===== config.mk =====
export PLATFORM = ihp-sg13g2
export DESIGN_NAME = morse_symbol_sequencer
export DESIGN_NICKNAME = d
export VERILOG_FILES = /design/src/rtl/morse_pkg.sv /design/src/rtl/morse_unit_timer.sv /design/src/rtl/morse_symbol_sequencer.sv
export SDC_FILE = /design/constraint.sdc
export NUM_CORES = 1
export LEC_CHECK = 0
export ABC_AREA = 1
export BUFFER_PORTS_ARGS = -buffer_cell sg13g2_buf_2
export CAP_MARGIN = 10
export CORE_MARGIN = 24
export CORE_UTILIZATION = 50
export CTS_BUF_LIST = sg13g2_buf_8
export DETAILED_ROUTE_END_ITERATION = 10
export PLACE_DENSITY = 0.7
export SLEW_MARGIN = 15
export SYNTH_ARGS = -nofsm -noshare
export SYNTH_HDL_FRONTEND = slang
export SYNTH_HIERARCHICAL = 1
export SYNTH_SLANG_ARGS = --single-unit

===== constraint.sdc =====
create_clock -name i_Clk -period 3.6 [get_ports i_Clk]
set_clock_uncertainty 0.05 [all_clocks]
set_input_delay 0.18 -clock i_Clk [delete_from_list [all_inputs] [get_ports i_Clk]]
set_output_delay 0.18 -clock i_Clk [all_outputs]
set_load 0.02 [all_outputs]

===== src/rtl/morse_pkg.sv =====
// Shared Morse definitions: sequencer state encoding, timing units and small
// helpers used by the symbol sequencer and the upstream encoder.
package morse_pkg;

  typedef enum logic [2:0] {
    ST_IDLE       = 3'd0,
    ST_MARK       = 3'd1,
    ST_SYM_GAP    = 3'd2,
    ST_LETTER_GAP = 3'd3,
    ST_WORD_GAP   = 3'd4
  } state_e;

  localparam logic [2:0] DOT_UNITS        = 3'd1;
  localparam logic [2:0] DASH_UNITS       = 3'd3;
  localparam logic [2:0] SYM_GAP_UNITS    = 3'd1;
  localparam logic [2:0] LETTER_GAP_UNITS = 3'd3;
  localparam logic [2:0] WORD_GAP_UNITS   = 3'd4;
  localparam logic [2:0] MAX_SYMBOLS      = 3'd5;

  // Lengths above the longest Morse character are treated as full length.
  function automatic logic [2:0] clamp_len(input logic [2:0] len);
    return (len > MAX_SYMBOLS) ? MAX_SYMBOLS : len;
  endfunction

  // First state of a character: word gap for non-printing characters,
  // letter gap alone for an empty pattern, otherwise its first mark.
  function automatic state_e first_state(input logic chr_vld, input logic [2:0] len);
    if (!chr_vld)        return ST_WORD_GAP;
    else if (len == 3'd0) return ST_LETTER_GAP;
    else                 return ST_MARK;
  endfunction

  // Duration of a state in Morse units; a mark depends on its symbol.
  function automatic logic [2:0] state_units(input state_e st, input logic dash);
    case (st)
      ST_MARK:       return dash ? DASH_UNITS : DOT_UNITS;
      ST_SYM_GAP:    return SYM_GAP_UNITS;
      ST_LETTER_GAP: return LETTER_GAP_UNITS;
      ST_WORD_GAP:   return WORD_GAP_UNITS;
      default:       return 3'd1;
    endcase
  endfunction

endpackage


===== src/rtl/morse_unit_timer.sv =====
// Morse unit timer: divides the clock into Morse time units. Emits a
// one-cycle tick on the last cycle of every unit and counts completed units
// since the last clear. Clearing restarts both counters from zero.
module morse_unit_timer #(
  parameter int CLKS_PER_UNIT = 2_500_000
) (
  input  logic       i_Clk,
  input  logic       i_Rst_L,
  input  logic       i_Clr,
  output logic       o_Tick,
  output logic [2:0] o_Units
);

  localparam int CW = (CLKS_PER_UNIT > 1) ? $clog2(CLKS_PER_UNIT) : 1;
  localparam logic [CW-1:0] LAST_CNT = CW'(CLKS_PER_UNIT - 1);

  logic [CW-1:0] r_cnt;
  logic [2:0]    r_units;

  assign o_Tick  = (r_cnt == LAST_CNT);
  assign o_Units = r_units;

  // Cycle counter within a unit and count of whole units elapsed.
  always_ff @(posedge i_Clk or negedge i_Rst_L) begin
    if (!i_Rst_L) begin
      r_cnt   <= '0;
      r_units <= '0;
    end else if (i_Clr) begin
      r_cnt   <= '0;
      r_units <= '0;
    end else if (o_Tick) begin
      r_cnt   <= '0;
      r_units <= r_units + 3'd1;
    end else begin
      r_cnt   <= r_cnt + CW'(1);
    end
  end

endmodule


===== src/rtl/morse_symbol_sequencer.sv =====
// Morse symbol sequencer: plays one encoded character at a time on the LED
// with standard Morse timing, holding one further character in a single
// entry buffer so text can be streamed without gaps. All outputs follow the
// internal state one cycle later, so LED, busy and done share one timeline.
module morse_symbol_sequencer
  import morse_pkg::*;
#(
  parameter int CLKS_PER_UNIT = 2_500_000
) (
  input  logic       i_Clk,
  input  logic       i_Rst_L,
  input  logic       i_Load,
  input  logic [4:0] i_Morse_Pattern,
  input  logic [2:0] i_Morse_Length,
  input  logic       i_Valid,
  output logic       o_Ready,
  output logic       o_Busy,
  output logic       o_LED,
  output logic       o_Done
);

  // Buffer slot (occupancy is control, contents are plain data)
  logic       r_buf_vld;
  logic [4:0] r_buf_pat;
  logic [2:0] r_buf_len;
  logic       r_buf_chr;

  // Character currently being played
  logic [4:0] r_act_pat;
  logic [2:0] r_act_len;
  logic [2:0] r_idx;

  state_e     r_state;
  state_e     w_state_nxt;
  logic       r_done_evt;

  logic       w_load_acc;
  logic       w_drain;
  logic       w_enter;
  logic       w_idx_inc;
  logic       w_gap_end;
  logic       w_sym;
  logic       w_tick;
  logic       w_expire;
  logic       w_timer_clr;
  logic       w_buf_vld_nxt;
  logic [2:0] w_units;
  logic [2:0] w_units_req;

  assign w_load_acc    = i_Load & o_Ready;
  assign w_sym         = r_act_pat[3'd4 - r_idx];
  assign w_units_req   = state_units(r_state, w_sym);
  assign w_expire      = w_tick && (w_units == (w_units_req - 3'd1));
  assign w_timer_clr   = w_enter || (r_state == ST_IDLE);
  assign w_buf_vld_nxt = w_load_acc | (r_buf_vld & ~w_drain);

  morse_unit_timer #(
    .CLKS_PER_UNIT (CLKS_PER_UNIT)
  ) u_timer (
    .i_Clk   (i_Clk),
    .i_Rst_L (i_Rst_L),
    .i_Clr   (w_timer_clr),
    .o_Tick  (w_tick),
    .o_Units (w_units)
  );

  // State register.
  always_ff @(posedge i_Clk or negedge i_Rst_L) begin
    if (!i_Rst_L) r_state <= ST_IDLE;
    else          r_state <= w_state_nxt;
  end

  // Next state: each state ends when the timer reaches its unit count; the
  // end of a letter or word gap pulls a buffered character in directly.
  always_comb begin
    w_state_nxt = r_state;
    w_enter     = 1'b0;
    w_drain     = 1'b0;
    w_idx_inc   = 1'b0;
    w_gap_end   = 1'b0;
    case (r_state)
      ST_IDLE: begin
        if (r_buf_vld) begin
          w_drain     = 1'b1;
          w_enter     = 1'b1;
          w_state_nxt = first_state(r_buf_chr, r_buf_len);
        end
      end
      ST_MARK: begin
        if (w_expire) begin
          w_enter     = 1'b1;
          w_state_nxt = ((r_idx + 3'd1) < r_act_len) ? ST_SYM_GAP : ST_LETTER_GAP;
        end
      end
      ST_SYM_GAP: begin
        if (w_expire) begin
          w_enter     = 1'b1;
          w_idx_inc   = 1'b1;
          w_state_nxt = ST_MARK;
        end
      end
      ST_LETTER_GAP, ST_WORD_GAP: begin
        if (w_expire) begin
          w_enter   = 1'b1;
          w_gap_end = 1'b1;
          if (r_buf_vld) begin
            w_drain     = 1'b1;
            w_state_nxt = first_state(r_buf_chr, r_buf_len);
          end else begin
            w_state_nxt = ST_IDLE;
          end
        end
      end
      default: begin
        w_enter     = 1'b1;
        w_state_nxt = ST_IDLE;
      end
    endcase
  end

  // Buffer occupancy, symbol index and registered outputs.
  always_ff @(posedge i_Clk or negedge i_Rst_L) begin
    if (!i_Rst_L) begin
      r_buf_vld  <= 1'b0;
      o_Ready    <= 1'b1;
      r_idx      <= 3'd0;
      r_done_evt <= 1'b0;
      o_LED      <= 1'b0;
      o_Busy     <= 1'b0;
      o_Done     <= 1'b0;
    end else begin
      r_buf_vld  <= w_buf_vld_nxt;
      o_Ready    <= ~w_buf_vld_nxt;
      if (w_drain)        r_idx <= 3'd0;
      else if (w_idx_inc) r_idx <= r_idx + 3'd1;
      r_done_evt <= w_gap_end;
      o_LED      <= (r_state == ST_MARK);
      o_Busy     <= (r_state != ST_IDLE);
      o_Done     <= r_done_evt;
    end
  end

  // Character data: captured into the buffer on load, moved to the active
  // register when the buffer drains.
  always_ff @(posedge i_Clk) begin
    if (w_load_acc) begin
      r_buf_pat <= i_Morse_Pattern;
      r_buf_len <= clamp_len(i_Morse_Length);
      r_buf_chr <= i_Valid;
    end
    if (w_drain) begin
      r_act_pat <= r_buf_pat;
      r_act_len <= r_buf_len;
    end
  end

endmodule

# Yosys cells after proc, flatten, opt, wreduce, memory -nomap -nowiden
# Index checks and enable logic that the tools add are counted.
dict set report word_totals {
  in_bits 12
  out_inout_bits 4
  word_cells 74
  ff_bits 54
}
dict set report classes {
  magnitude_cmp 3
  n_eq_ne 10
  n_reduce_logical 10
  muxes 26
  addsub 5
  bitwise_logic 5
}
# op n
set ops {}
lappend ops {{2-to-1 mux 22 bit} 2}
lappend ops {{2-to-1 mux 3 bit} 10}
lappend ops {{adder 22 x 1 -> 22 bit, second input constant} 1}
lappend ops {{== test 22 bit, second input constant} 1}
lappend ops {{case mux 3 bit (4 select lines)} 1}
lappend ops {{case mux 3 bit (3 select lines)} 1}
lappend ops {{!= test 2 bit, second input constant} 4}
lappend ops {{2-to-1 mux 1 bit} 7}
lappend ops {{adder 3 x 1 -> 3 bit, second input constant} 2}
lappend ops {{== test 3 x 2 -> 1 bit, second input constant} 2}
lappend ops {{zero test 3 bit} 2}
lappend ops {{< comparator 3 x 4 -> 1 bit, second input constant} 1}
lappend ops {{2-to-1 mux 2 bit} 2}
lappend ops {{case mux 1 bit (2 select lines)} 2}
lappend ops {{AND reduction 4 bit} 1}
lappend ops {{nonzero test 2 bit} 2}
lappend ops {{OR reduction 4 bit} 1}
lappend ops {{binary-select mux 1 bit (select 3 bit)} 1}
lappend ops {{== test 3 x 1 -> 1 bit, second input constant} 1}
lappend ops {{== test 3 bit} 1}
lappend ops {{== test 3 bit, second input constant} 1}
lappend ops {{greater-than comparator 3 bit, second input constant} 1}
lappend ops {{< comparator 3 bit} 1}
lappend ops {{nonzero test 3 bit} 1}
lappend ops {{8 further kinds} 10}

# Depth between registers and ports, before layout
# Gate-level depths: netlist of run 1.
dict set report depth {
  depth_word 14
  depth_mapped 13
  mapped_depth_nobuf 13
}

# By module
# The synthesis of run 1 kept the hierarchy.
# module instances seq_area_each_um2 area_each_um2 cells_each
set by_module_without_submodules {}
lappend by_module_without_submodules {morse_symbol_sequencer 1 1420.7 2603.6 162}
lappend by_module_without_submodules {morse_unit_timer 1 1224.7 2077.5 130}

# Least setup slack after synthesis of run 1
# OpenSTA, ideal clock, no wires.
dict set report synth_timing {
  path_type {register to register}
  from {register u_timer.r_cnt[0]}
  to {register u_timer.r_units[0] (netlist: u_timer/o_Units[0])}
  required_time_ns 3.431
  t_arrival_ns 1.510
  path_stages_with_launch 13
  slack_ns 1.921
  path_cell_list {dfrbpq_1 > nand3_1 > nor3_2 > inv_1 > nor2_1 > inv_1 > nor4_1 > nor2b_1 > nand2_1 > o21ai_1 > buf_1 > nor3_1 > a21o_1}
}
dict set report synth_via {
  elab_chain_cells 6
  elab_cells_between_ends 7
}
# item line
set synth_rtl {}
lappend synth_rtl {{from (decl)} morse_unit_timer.sv:17} ;# logic [CW-1:0] r_cnt;
lappend synth_rtl {{from (signal assigned)} morse_unit_timer.sv:35} ;# r_cnt <= r_cnt + CW'(1);
lappend synth_rtl {{== test 22 bit *} morse_unit_timer.sv:20} ;# assign o_Tick = (r_cnt == LAST_CNT);
lappend synth_rtl {{named net w_tick} morse_symbol_sequencer.sv:43} ;# logic w_tick;
lappend synth_rtl {{logical AND 1 bit *} morse_symbol_sequencer.sv:53} ;# assign w_expire = w_tick && (w_units == (w_units_req - 3'd1));
lappend synth_rtl {{2-to-1 mux 1 bit *} {morse_symbol_sequencer.sv:90, morse_symbol_sequencer.sv:96, morse_symbol_sequencer.sv:103}}
lappend synth_rtl {{case mux 1 bit (2 select lines) *} morse_symbol_sequencer.sv:81} ;# case (r_state)
lappend synth_rtl {{logical OR 1 bit *} morse_symbol_sequencer.sv:54} ;# assign w_timer_clr = w_enter || (r_state == ST_IDLE);
lappend synth_rtl {{named net w_timer_clr} morse_symbol_sequencer.sv:45} ;# logic w_timer_clr;
lappend synth_rtl {{2-to-1 mux 3 bit / nonzero test 2 bit (equally long branches)} n/a}
lappend synth_rtl {{to (signal assigned)} morse_unit_timer.sv:33} ;# r_units <= r_units + 3'd1;
lappend synth_rtl {{to (decl)} morse_unit_timer.sv:18} ;# logic [2:0] r_units;
# Mark *: on every way through the listed nets, which the timed path passes. The rest lies on a longest branch.
# A chain may end at the register's enable or synchronous reset.

# Worst setup path after layout of run 1
dict set report layout_timing {
  from {register u_timer.r_cnt[0]}
  to {register u_timer.r_cnt[21]}
}
dict set report layout_via {
  elab_chain_cells 6
  elab_cells_between_ends 8
}
# item line
set layout_rtl {}
lappend layout_rtl {{branches (longest 5 deep; another with adder 22 x 1 -> 22 bit)} n/a}
lappend layout_rtl {{2-to-1 mux 22 bit *} morse_unit_timer.sv:28} ;# end else if (i_Clr) begin
# Every way passes the cells marked *.

==> results of run 1 <==
-- layout make-up --
class	instances	area [sq um]	share of cell area [%]
multi-input combinational	192	1750	33.8
sequential	54	2650	51.1
timing repair buffer	25	209	4.03
tie	17	123	2.38
clock buffer	9	212	4.10
inverter	41	230	4.45
clock inverter	2	10.9	0.210
-- sequential cells by signal, summed over array words and instances, names as in the netlist --
register / cells
o_Ready: 1
o_LED: 1
r_buf_len: 3
r_state: 3
u_timer/r_cnt: 22
u_timer/o_Units: 3
o_Done: 1
r_buf_pat: 5
o_Busy: 1
r_act_pat: 5
r_act_len: 3
r_done_evt: 1
r_buf_chr: 1
r_idx: 3
r_buf_vld: 1
-- layout by cell type (no fill, tap or decap), types with 9 or more instances in the layout --
cell type	n
tiehi	17
inv_1	41
nor2_1	26
buf_1	10
nor3_1	16
a21oi_1	13
dfrbpq_1	54
nand3_1	25
buf_2	15
o21ai_1	14
nand2_1	53
buf_8	9
-- per-stage QoR --
stage                     util (%)  area, sq um  power, W
final                         59.2         5180   0.00123
after global routing          59.2         5180   0.00127
after CTS                     59.2         5180   0.00124
after detailed placement      56.7         4960  0.000916
after global placement        56.7         4960  0.000915
after floorplan                  -         4800  0.000895
-- cells in the mapped netlist (all sizes together) --
cell and instances:
nor2b 9, xnor2 4, nor2 27, tiehi 1, inv 41, nor4 4, nand2 57, a21oi 13
buf 4, o21ai 14, nand3 25, and2 3, a22oi 1, mux2 6, nand4 4, a21o 1
nor3 21, nand2b 3, dfrbpq 54
-- where the power goes --
group / switching [W] / internal (W)
Clock: 0.000133 / 0.000185
Combinational: 0.0000245 / 0.0000236
Sequential: 0.0000136 / 0.000847
Total: 0.000171 / 0.00106
-- per-layer routing --
metal | up-vias | part of all wire (%)
Metal1 | 1071 | -
Metal2 | 795 | 48
Metal3 | 17 | 50
Metal4 | 0 | 1.6
Metal5 | - | 0
-- worst max-delay path, cell delays in order, from the launching register on --
cell and delay [ns]:
dfrbpq_1 0.20, nand3_1 0.15, nor3_2 0.15, nand4_1 0.23
nor3_2 0.17, nand4_1 0.26, nor3_2 0.26, nand3_1 0.16
nand2_1 0.06, nor2b_2 0.10
-- logic make-up (layout without fill, tap and decap cells) --
family,after synthesis,count (layout)
simple gates,153,153
flops,54,54
buf+inv,45,77
compound gates,29,29
mux,6,6
xor+xnor,4,4
other cells,1,17
-- worst min-delay path by stage --
stage,slack [ns],to,cells after the start
after floorplan,0.13,o_Done$_DFF_PN0_,0
after global placement,0.14,o_Done$_DFF_PN0_,0
after detailed placement,0.14,o_Done$_DFF_PN0_,0
after CTS,0.12,r_buf_len[2]$_SDFFCE_PN1P_,3
after global routing,0.13,r_buf_pat[1]$_DFFE_PP_,2
final,0.13,r_buf_len[2]$_SDFFCE_PN1P_,3
==> flow_summary.toml, run 1 <==
[cts]
cts_setup_buffers = 0
hold_buffers = 0
h-tree-depth = 3
cts.clk_slew.worst_paths_ns = 0.03
cts-root-buf = "buf_8"
cts_tree = "done"
clk_path_buf_depth = 2
clkLatencyLatePin_ns = 0.18
cts.sinks = 54
post_cts_resized = 0
numCtsBuffers = 9

[global_routing]
groute.usage.overall_pct = 4.49
grt_first_pass_wirelength_um = 10900
busiest_layer = "Metal2"
grtUsagemetal3_pct = 8.03
antenna_found_initial = 0
gr-usage-metal4_pct = 0
use_metal2_pct = 10.1
grt_max_degree = 9
grt_pass1_vias = 1981
grt.overflow.total = 0

[floorplan]
coreArea_sq_mm = 0.00875
num_rows = 24
dieArea_sq_mm = 0.0210
die_height_um = 145
die_w_um = 145
initial_core_util_pct = 53.5
boundaryPins = 16
num_tap_cells = 0

[route]
vias_per_cell = 5.54
wl_per_cell_um = 19.0
ant_nets = 0
route.vias.total = 1883
dr_wl_metal4_um = 100
metal3_wirelength_um = 3230
drc = 0
dr.pass1.iters = 4
routed_wl_um = 6440
dr.first_iter.drc_count = 127
wl_metal2_um = 3110

[layout]
finalNonFillerCells = 340
nets = 352
fillers = 468
synthToLayoutAreaGrowth_pct = 10.7
drive_above_1_share_pct = 11.5
diodes = 0

[power_and_ir_drop]
ir_worst_vdd_v = 0.00153
leakagePower_nw = 248
power.density_mw_per_mm2 = 237

[sta]
fin_crit_sh_pct = 52.7
final_hold_viol_count = 0
holdWs_ns = 0.131
drv_fanout = 0
setup_ws_ns = 1.70
fin_crit_ns = 1.90
finalSetupTns_ns = 0
finalSetupViolations = 0
max_freq_mhz = 527
rsz0062_at_grt = "false"
worst_slew_pin_slew_ns = 0.325
drv_slew = 0
max_slew_margin_pct = 87.0

[critical_path]
path_class = "register to register"
r2r_cells = 9
worstPathRequired_ns = 3.61
cp-end-kind = "register"
endpoint = "u_timer/r_cnt[21]$_DFF_PN0_"
cp.arrival_ns = 1.90
startpoint_type = "register"
rr_endpoint = "u_timer/r_cnt[21]$_DFF_PN0_"
reg2reg_from = "u_timer/r_cnt[0]$_DFF_PN0_"
crit_start = "u_timer/r_cnt[0]$_DFF_PN0_"
crit_fanout = 7
reg2reg_slack_ns = 1.70

[synth]
yosysTopAreaCell = "dfrbpq_1"
synthCells = 292
synthMuxAreaShare_pct = 2.33
yosysSeqAreaShare_pct = 56.5
synth-xor-area-share_pct = 1.24
netlist_area_sq_mm = 0.00468
synth_comb_area_leader = "simple AND/OR/NAND/NOR gates"
ys.warnings.count = 4
synth_top_area_share_pct = 56.5
yosysUniqueCellTypes = 27
yosys.area_share.simple_pct = 28.1
ys_top_cells_by_area = "dfrbpq_1 57%, nand2_1 8.2%, nand3_1 4.8%"
ys_seq_elements = 54
synth_compound_area_share_pct = 5.74
synth.avg_cell_area_sq_um = 16.0

[placement]
io_buffers = 15
place_congestion = 0.474
hpwl_um = 5010
dp_cells = 329
post-place-ws_ns = 1.71

[outcome]
status = "finished, final reports clean"

[min_path]
hold_class = "input pin to register"
worstHoldStart = "i_Morse_Length[2]"

[job]
drv_cap = 0
Note: power is estimated with default switching activity, not from simulation.
==> run 2, diff against run 1 <==
--- a/config.mk
+++ b/config.mk
@@ -5,14 +5,14 @@
 export SDC_FILE = /design/constraint.sdc
 export NUM_CORES = 1
 export LEC_CHECK = 0
-export ABC_AREA = 1
+export ABC_AREA = 0
 export BUFFER_PORTS_ARGS = -buffer_cell sg13g2_buf_2
 export CAP_MARGIN = 10
 export CORE_MARGIN = 24
 export CORE_UTILIZATION = 50
 export CTS_BUF_LIST = sg13g2_buf_8
 export DETAILED_ROUTE_END_ITERATION = 10
-export PLACE_DENSITY = 0.7
+export PLACE_DENSITY = 0.72
 export SLEW_MARGIN = 15
 export SYNTH_ARGS = -nofsm -noshare
 export SYNTH_HDL_FRONTEND = slang
==> constraint.sdc (replaced) <==
create_clock -name i_Clk -period 1.67 [get_ports i_Clk]
set_clock_uncertainty 0.05 [all_clocks]
set_input_delay 0.0835 -clock i_Clk [delete_from_list [all_inputs] [get_ports i_Clk]]
set_output_delay 0.0835 -clock i_Clk [all_outputs]
set_load 0.02 [all_outputs]
==> flow_summary.toml, run 2 <==
[layout]
synthToLayoutAreaGrowth_pct = 13.4
reg_top3 = "u_timer/r_cnt x22, r_act_pat x5, r_buf_pat x5"
final_core_util_pct = 60.4
nets = 354
layout_commonest_cell = "dfrbpq_1"
drive_above_1_share_pct = 14.1
top_register = "u_timer/r_cnt"
largest_reg_flops = 22
final_cell_mix = "49 x dfrbpq_1, 37 x nor2_1, 27 x buf_1"
diodes = 0

[sta]
drv_fanout = 0
holdWs_ns = 0.0352
max_freq_mhz = 620
finalSetupViolations = 0
fin_crit_ns = 1.61
fin_crit_sh_pct = 96.6
worst_slew_pin_slew_ns = 0.332
final_hold_viol_count = 0
rsz0062_at_grt = "true"
drv_slew = 0
finalSetupTns_ns = 0
max_slew_margin_pct = 86.8

[floorplan]
die_w_um = 148
initial_core_util_pct = 53.2
coreArea_sq_mm = 0.00943
dieArea_sq_mm = 0.0220
num_rows = 25
die_height_um = 148
boundaryPins = 16
num_tap_cells = 0

[synth]
yosys-top-cells-count = "54 x dfrbpq_1, 37 x nor2_1, 18 x nand2_1"
post-synth-top-count-cell = "dfrbpq_1"
yosysTopAreaCell = "dfrbpq_1"
ys_top_cells_by_area = "dfrbpq_1 53%, mux2_1 6.1%, nor2_1 5.3%"
synth.avg_cell_area_sq_um = 18.2
netlist_area_sq_mm = 0.00502
yosysSeqAreaShare_pct = 52.7
synth_flop_cell = "dfrbpq_1"
synth_top_area_share_pct = 52.7
ys.warnings.count = 4
yosysUniqueCellTypes = 33
ys_seq_elements = 54
synthCells = 276

[global_routing]
antenna_found_initial = 0
grt_pass1_vias = 2064
grt.overflow.total = 0
grt_max_degree = 9
grt_first_pass_wirelength_um = 11900
groute.usage.overall_pct = 4.78

[critical_path]
cp-end-kind = "register"
worstPathRequired_ns = 1.68
crit_fanout = 5
cp.arrival_ns = 1.62
path_class = "register to register"
startpoint_type = "register"

[power_and_ir_drop]
power_w = 0.00270
ir_worst_vdd_v = 0.00369
leakagePower_nw = 265
power.density_mw_per_mm2 = 475

[cts]
cts.clk_slew.worst_paths_ns = 0.03
cts_tree = "done"
h-tree-depth = 3
numCtsBuffers = 9
cts-root-buf = "buf_8"
clk_path_buf_depth = 2
clkLatencyLatePin_ns = 0.18
cts.sinks = 54
hold_buffers = 0

[placement]
hpwl_um = 5420
place_congestion = 0.471
io_buffers = 15

[job]
drv_cap = 0

[route]
ant_nets = 0
routed_wl_um = 7170
wl_per_cell_um = 20.7
route.vias.total = 2031
vias_per_cell = 5.85
dr.first_iter.drc_count = 116
drc = 0
dr.pass1.iters = 4

[min_path]
hold_class = "input pin to register"

[outcome]
status = "finished, final reports clean"
[run 2: cell types whose count changed after synthesis, sizes merged, moves of 6 or more]
| cell | delta |
|---|---|
| xnor2 | +7 |
| mux2 | +11 |
| nand4 | +7 |
| nor2 | +11 |
| nand3 | -8 |
| nor3 | -16 |
| nand2 | -38 |
| xor2 | +16 |
| buf | +6 |
| inv | -30 |
[run 2: path summary, 6_finish.rpt]
kind | start | to | slack (ns) | cells after the start
worst max-delay path | u_timer/r_cnt[17]$_DFF_PN0_ | r_act_len[2]$_DFFE_PP_ | 0.06 | 12
worst min-delay path | i_Morse_Length[1] | r_buf_len[1]$_SDFFCE_PN0P_ | 0.04 | 3
worst max register to register | u_timer/r_cnt[17]$_DFF_PN0_ | r_act_len[2]$_DFFE_PP_ | 0.06 | 12
worst min register to register | r_done_evt$_DFF_PN0_ | o_Done$_DFF_PN0_ | 0.14 | 0
max in group asynchronous | i_Rst_L | o_Ready$_DFF_PN1_ | 1.01 | 3
min in group asynchronous | i_Rst_L | u_timer/r_cnt[10]$_DFF_PN0_ | 0.05 | 1
[run 2: cell families (layout without fill, tap and decap cells)]
| kind of cell | after synthesis | after routing | synth area share (%) |
|---|---|---|---|
| mux | 17 | 17 | 6.14 |
| flops | 54 | 54 | 52.7 |
| simple gates | 127 | 127 | 23.0 |
| compound gates | 29 | 29 | 6.00 |
| xor+xnor | 27 | 27 | 7.80 |
| other cells | 1 | 17 | 0.145 |
| buf+inv | 21 | 76 | 4.23 |
[run 2: per-stage QoR]
step / worst slack [ns] / area, sq um / instances
3_3_place_gp: 0.0404 / 5390 / 328
3_5_place_dp: 0.0270 / 5390 / 328
4_1_cts: 0.0155 / 5640 / 344
6_report: 0.0575 / 5700 / 347
5_1_grt: -0.0552 / 5700 / 347
2_1_floorplan: -0.0187 / 5180 / 292
[run 2: layer usage]
layer | wire, um | vias to the layer above | share of wire (%) | track usage (%)
Metal1 | - | 1115 | - | -
Metal2 | 3640 | 889 | 51 | 11.1
Metal3 | 3400 | 27 | 47 | 8.26
Metal4 | 125 | 0 | 1.7 | 0
Metal5 | 0 | - | 0 | 0
[run 2: layout make-up]
| type | count | area (sq um) |
|---|---|---|
| Multi-Input combinational cell | 200 | 2200 |
| Fill cell | 483 | 3740 |
| Inverter | 11 | 59.9 |
| Sequential cell | 54 | 2650 |
| Clock inverter | 7 | 38.1 |
| Clock buffer | 9 | 212 |
| Timing Repair Buffer | 49 | 406 |
| Tie cell | 17 | 123 |
[run 2: timing repair]
item,in CTS,in global routing
setup endpoints to repair,0,39
resized for setup,0,10
setup buffers,0,3
[run 2: worst max-delay path, stage by stage, from the launching register on]
cell and delay [ns]:
dfrbpq_2 0.21, nand2_2 0.07, nor4_2 0.12, nand4_1 0.13, nor2_1 0.08, nand2b_1 0.09, nor4_2 0.17, buf_2 0.12
nand2_1 0.06, o21ai_1 0.08, nand2_2 0.08, buf_2 0.11, mux2_1 0.13
[run 2: where the power goes]
part / switching [W] / internal (W)
Combinational: 0.0000531 / 0.0000571
Clock: 0.000320 / 0.000410
Sequential: 0.0000299 / 0.00183
Total: 0.000403 / 0.00230
==> run 3, diff against run 2 <==
--- a/config.mk
+++ b/config.mk
@@ -9,10 +9,11 @@
 export BUFFER_PORTS_ARGS = -buffer_cell sg13g2_buf_2
 export CAP_MARGIN = 10
 export CORE_MARGIN = 24
-export CORE_UTILIZATION = 50
+export CORE_UTILIZATION = 25
 export CTS_BUF_LIST = sg13g2_buf_8
 export DETAILED_ROUTE_END_ITERATION = 10
-export PLACE_DENSITY = 0.72
+export REMOVE_ABC_BUFFERS = 1
+export SKIP_CTS_REPAIR_TIMING = 1
 export SLEW_MARGIN = 15
 export SYNTH_ARGS = -nofsm -noshare
 export SYNTH_HDL_FRONTEND = slang
==> flow_summary.toml, run 3 (synthesized netlist as in run 2, its figures left out) <==
[outcome]
status = "finished with violations"
violations = "negative setup slack"

[route]
ant_nets = 0
drc = 0
wl_per_cell_um = 22.0
vias_per_cell = 5.81
wl_metal2_um = 4300
route.vias.total = 2064
dr_wl_metal4_um = 94
dr.pass1.iters = 4
metal3_wirelength_um = 3400
routed_wl_um = 7800
dr.first_iter.drc_count = 96

[critical_path]
cp.arrival_ns = 1.69
path_buf_inv = 1
slowest_delay_ns = 0.17
r2r_cells = 11
rr_endpoint = "r_act_len[1]$_DFFE_PP_"
startpoint_type = "register"
path_class = "register to register"
cp_top_family = "simple AND/OR/NAND/NOR gates"
critPathSlowestCell = "dfrbpq_1"
path_cells = "nand2b_1 > nor4_2 > nand4_1 > nor2_1 > nand2b_1 > nor4_2 > a21oi_1 > o21ai_1 > nand2_2 > buf_2 > mux2_1"
crit_fanout = 3
reg2reg_slack_ns = -0.01
worstPathRequired_ns = 1.68
cp-end-kind = "register"
reg2reg_from = "u_timer/r_cnt[5]$_DFF_PN0_"

[layout]
fillers = 1279
synthToLayoutAreaGrowth_pct = 15.0
largest_reg_flops = 22
final_core_util_pct = 30.0
nets = 367
layout_commonest_cell = "dfrbpq_1"
reg_top3 = "u_timer/r_cnt x22, r_act_pat x5, r_buf_pat x5"
diodes = 0
final_cell_mix = "51 x dfrbpq_1, 41 x buf_1, 37 x nor2_1"
drive_above_1_share_pct = 13.0
top_register = "u_timer/r_cnt"
finalNonFillerCells = 355

[sta]
drv_slew = 0
max_freq_mhz = 595
worst_slew_pin_slew_ns = 0.353
finalSetupViolations = 4
holdWs_ns = 0.0405
fin_crit_sh_pct = 101
rsz0062_at_grt = "true"
fin_crit_ns = 1.68
setup_ws_ns = -0.0110
final_hold_viol_count = 0
drv_fanout = 0
max_slew_margin_pct = 85.9

[cts]
cts_tree = "done"
numCtsBuffers = 9
cts.clk_slew.worst_paths_ns = 0.03
clk_path_buf_depth = 2
h-tree-depth = 3
clkLatencyLatePin_ns = 0.17
cts-root-buf = "buf_8"
cts.sinks = 54

[placement]
io_buffers = 15
place_congestion = 0.473
dp_cells = 337
post-place-ws_ns = -0.0182
hpwl_um = 6000

[global_routing]
grt_pass1_vias = 2176
gr-usage-metal4_pct = 0
antenna_found_initial = 0
busiest_layer = "Metal2"
groute.usage.overall_pct = 3.09
grt_max_degree = 9
grt.overflow.total = 0
grtUsagemetal3_pct = 4.99
use_metal2_pct = 7.65
grt_first_pass_wirelength_um = 12900

[power_and_ir_drop]
ir_worst_vdd_v = 0.00471
power_w = 0.00268
power.density_mw_per_mm2 = 464
leakagePower_nw = 868

[min_path]
worstHoldStart = "i_Morse_Length[1]"
hold_class = "input pin to register"
hold_end = "r_buf_len[1]$_SDFFCE_PN0P_"
hold_path_depth = 3

[floorplan]
boundaryPins = 16
die_height_um = 190
num_tap_cells = 0
die_w_um = 190
initial_core_util_pct = 26.1
coreArea_sq_mm = 0.0193
dieArea_sq_mm = 0.0360
num_rows = 36

[job]
drv_cap = 0
-- run 3: worst reg2reg max path, delay by kind of cell (launching register included) --
| kind | cells | stage delay, ns |
|---|---|---|
| and+or+nand+nor | 7 | 0.84 |
| AOI/OAI and AO/OA | 2 | 0.26 |
| buffers and inverters | 1 | 0.11 |
| muxes | 1 | 0.13 |
| DFF | 1 | 0.17 |
-- run 3: area by class of cell --
class	count	area, sq um	area share [%]
timing repair buffer	62	517	8.96
multi-input combinational	200	2200	38.1
sequential	54	2650	45.9
clock buffer	9	212	3.68
inverter	11	59.9	1.04
tie	17	123	2.14
clock inverter	2	10.9	0.189
-- run 3: worst max-delay path by stage --
stage / slack [ns] / endpoint / cells after the start / start
after detailed placement: -0.02 / r_act_pat[0]$_DFFE_PP_ / 11 / u_timer/r_cnt[3]$_DFF_PN0_
after CTS: -0.03 / r_act_pat[0]$_DFFE_PP_ / 12 / u_timer/r_cnt[18]$_DFF_PN0_
after global placement: 0.003 / r_idx[2]$_DFFE_PN0P_ / 11 / u_timer/r_cnt[18]$_DFF_PN0_
after floorplan: -0.15 / u_timer/r_cnt[13]$_DFF_PN0_ / 11 / u_timer/r_cnt[17]$_DFF_PN0_
final: -0.01 / r_act_len[1]$_DFFE_PP_ / 11 / u_timer/r_cnt[5]$_DFF_PN0_
after global routing: -0.11 / r_act_len[1]$_DFFE_PP_ / 12 / u_timer/r_cnt[5]$_DFF_PN0_
-- run 3: routing by layer --
layer,vias up,part of all wire [%]
Metal5,-,0
Metal4,0,1.2
Metal3,27,44
Metal2,895,55
Metal1,1142,-
-- run 3: per-stage QoR --
stage          instance area, sq um  setup TNS [ns]
6_report                       5770         -0.0332
5_1_grt                        5770          -0.971
4_1_cts                        5660          -0.284
3_5_place_dp                   5430          -0.122
3_3_place_gp                   5430               0
2_1_floorplan                  4990           -1.69
-- run 3: report_power, final --
| group | internal (W) | switching [W] |
|---|---|---|
| Clock | 0.000400 | 0.000299 |
| Combinational | 0.0000571 | 0.0000539 |
| Sequential | 0.00183 | 0.0000319 |
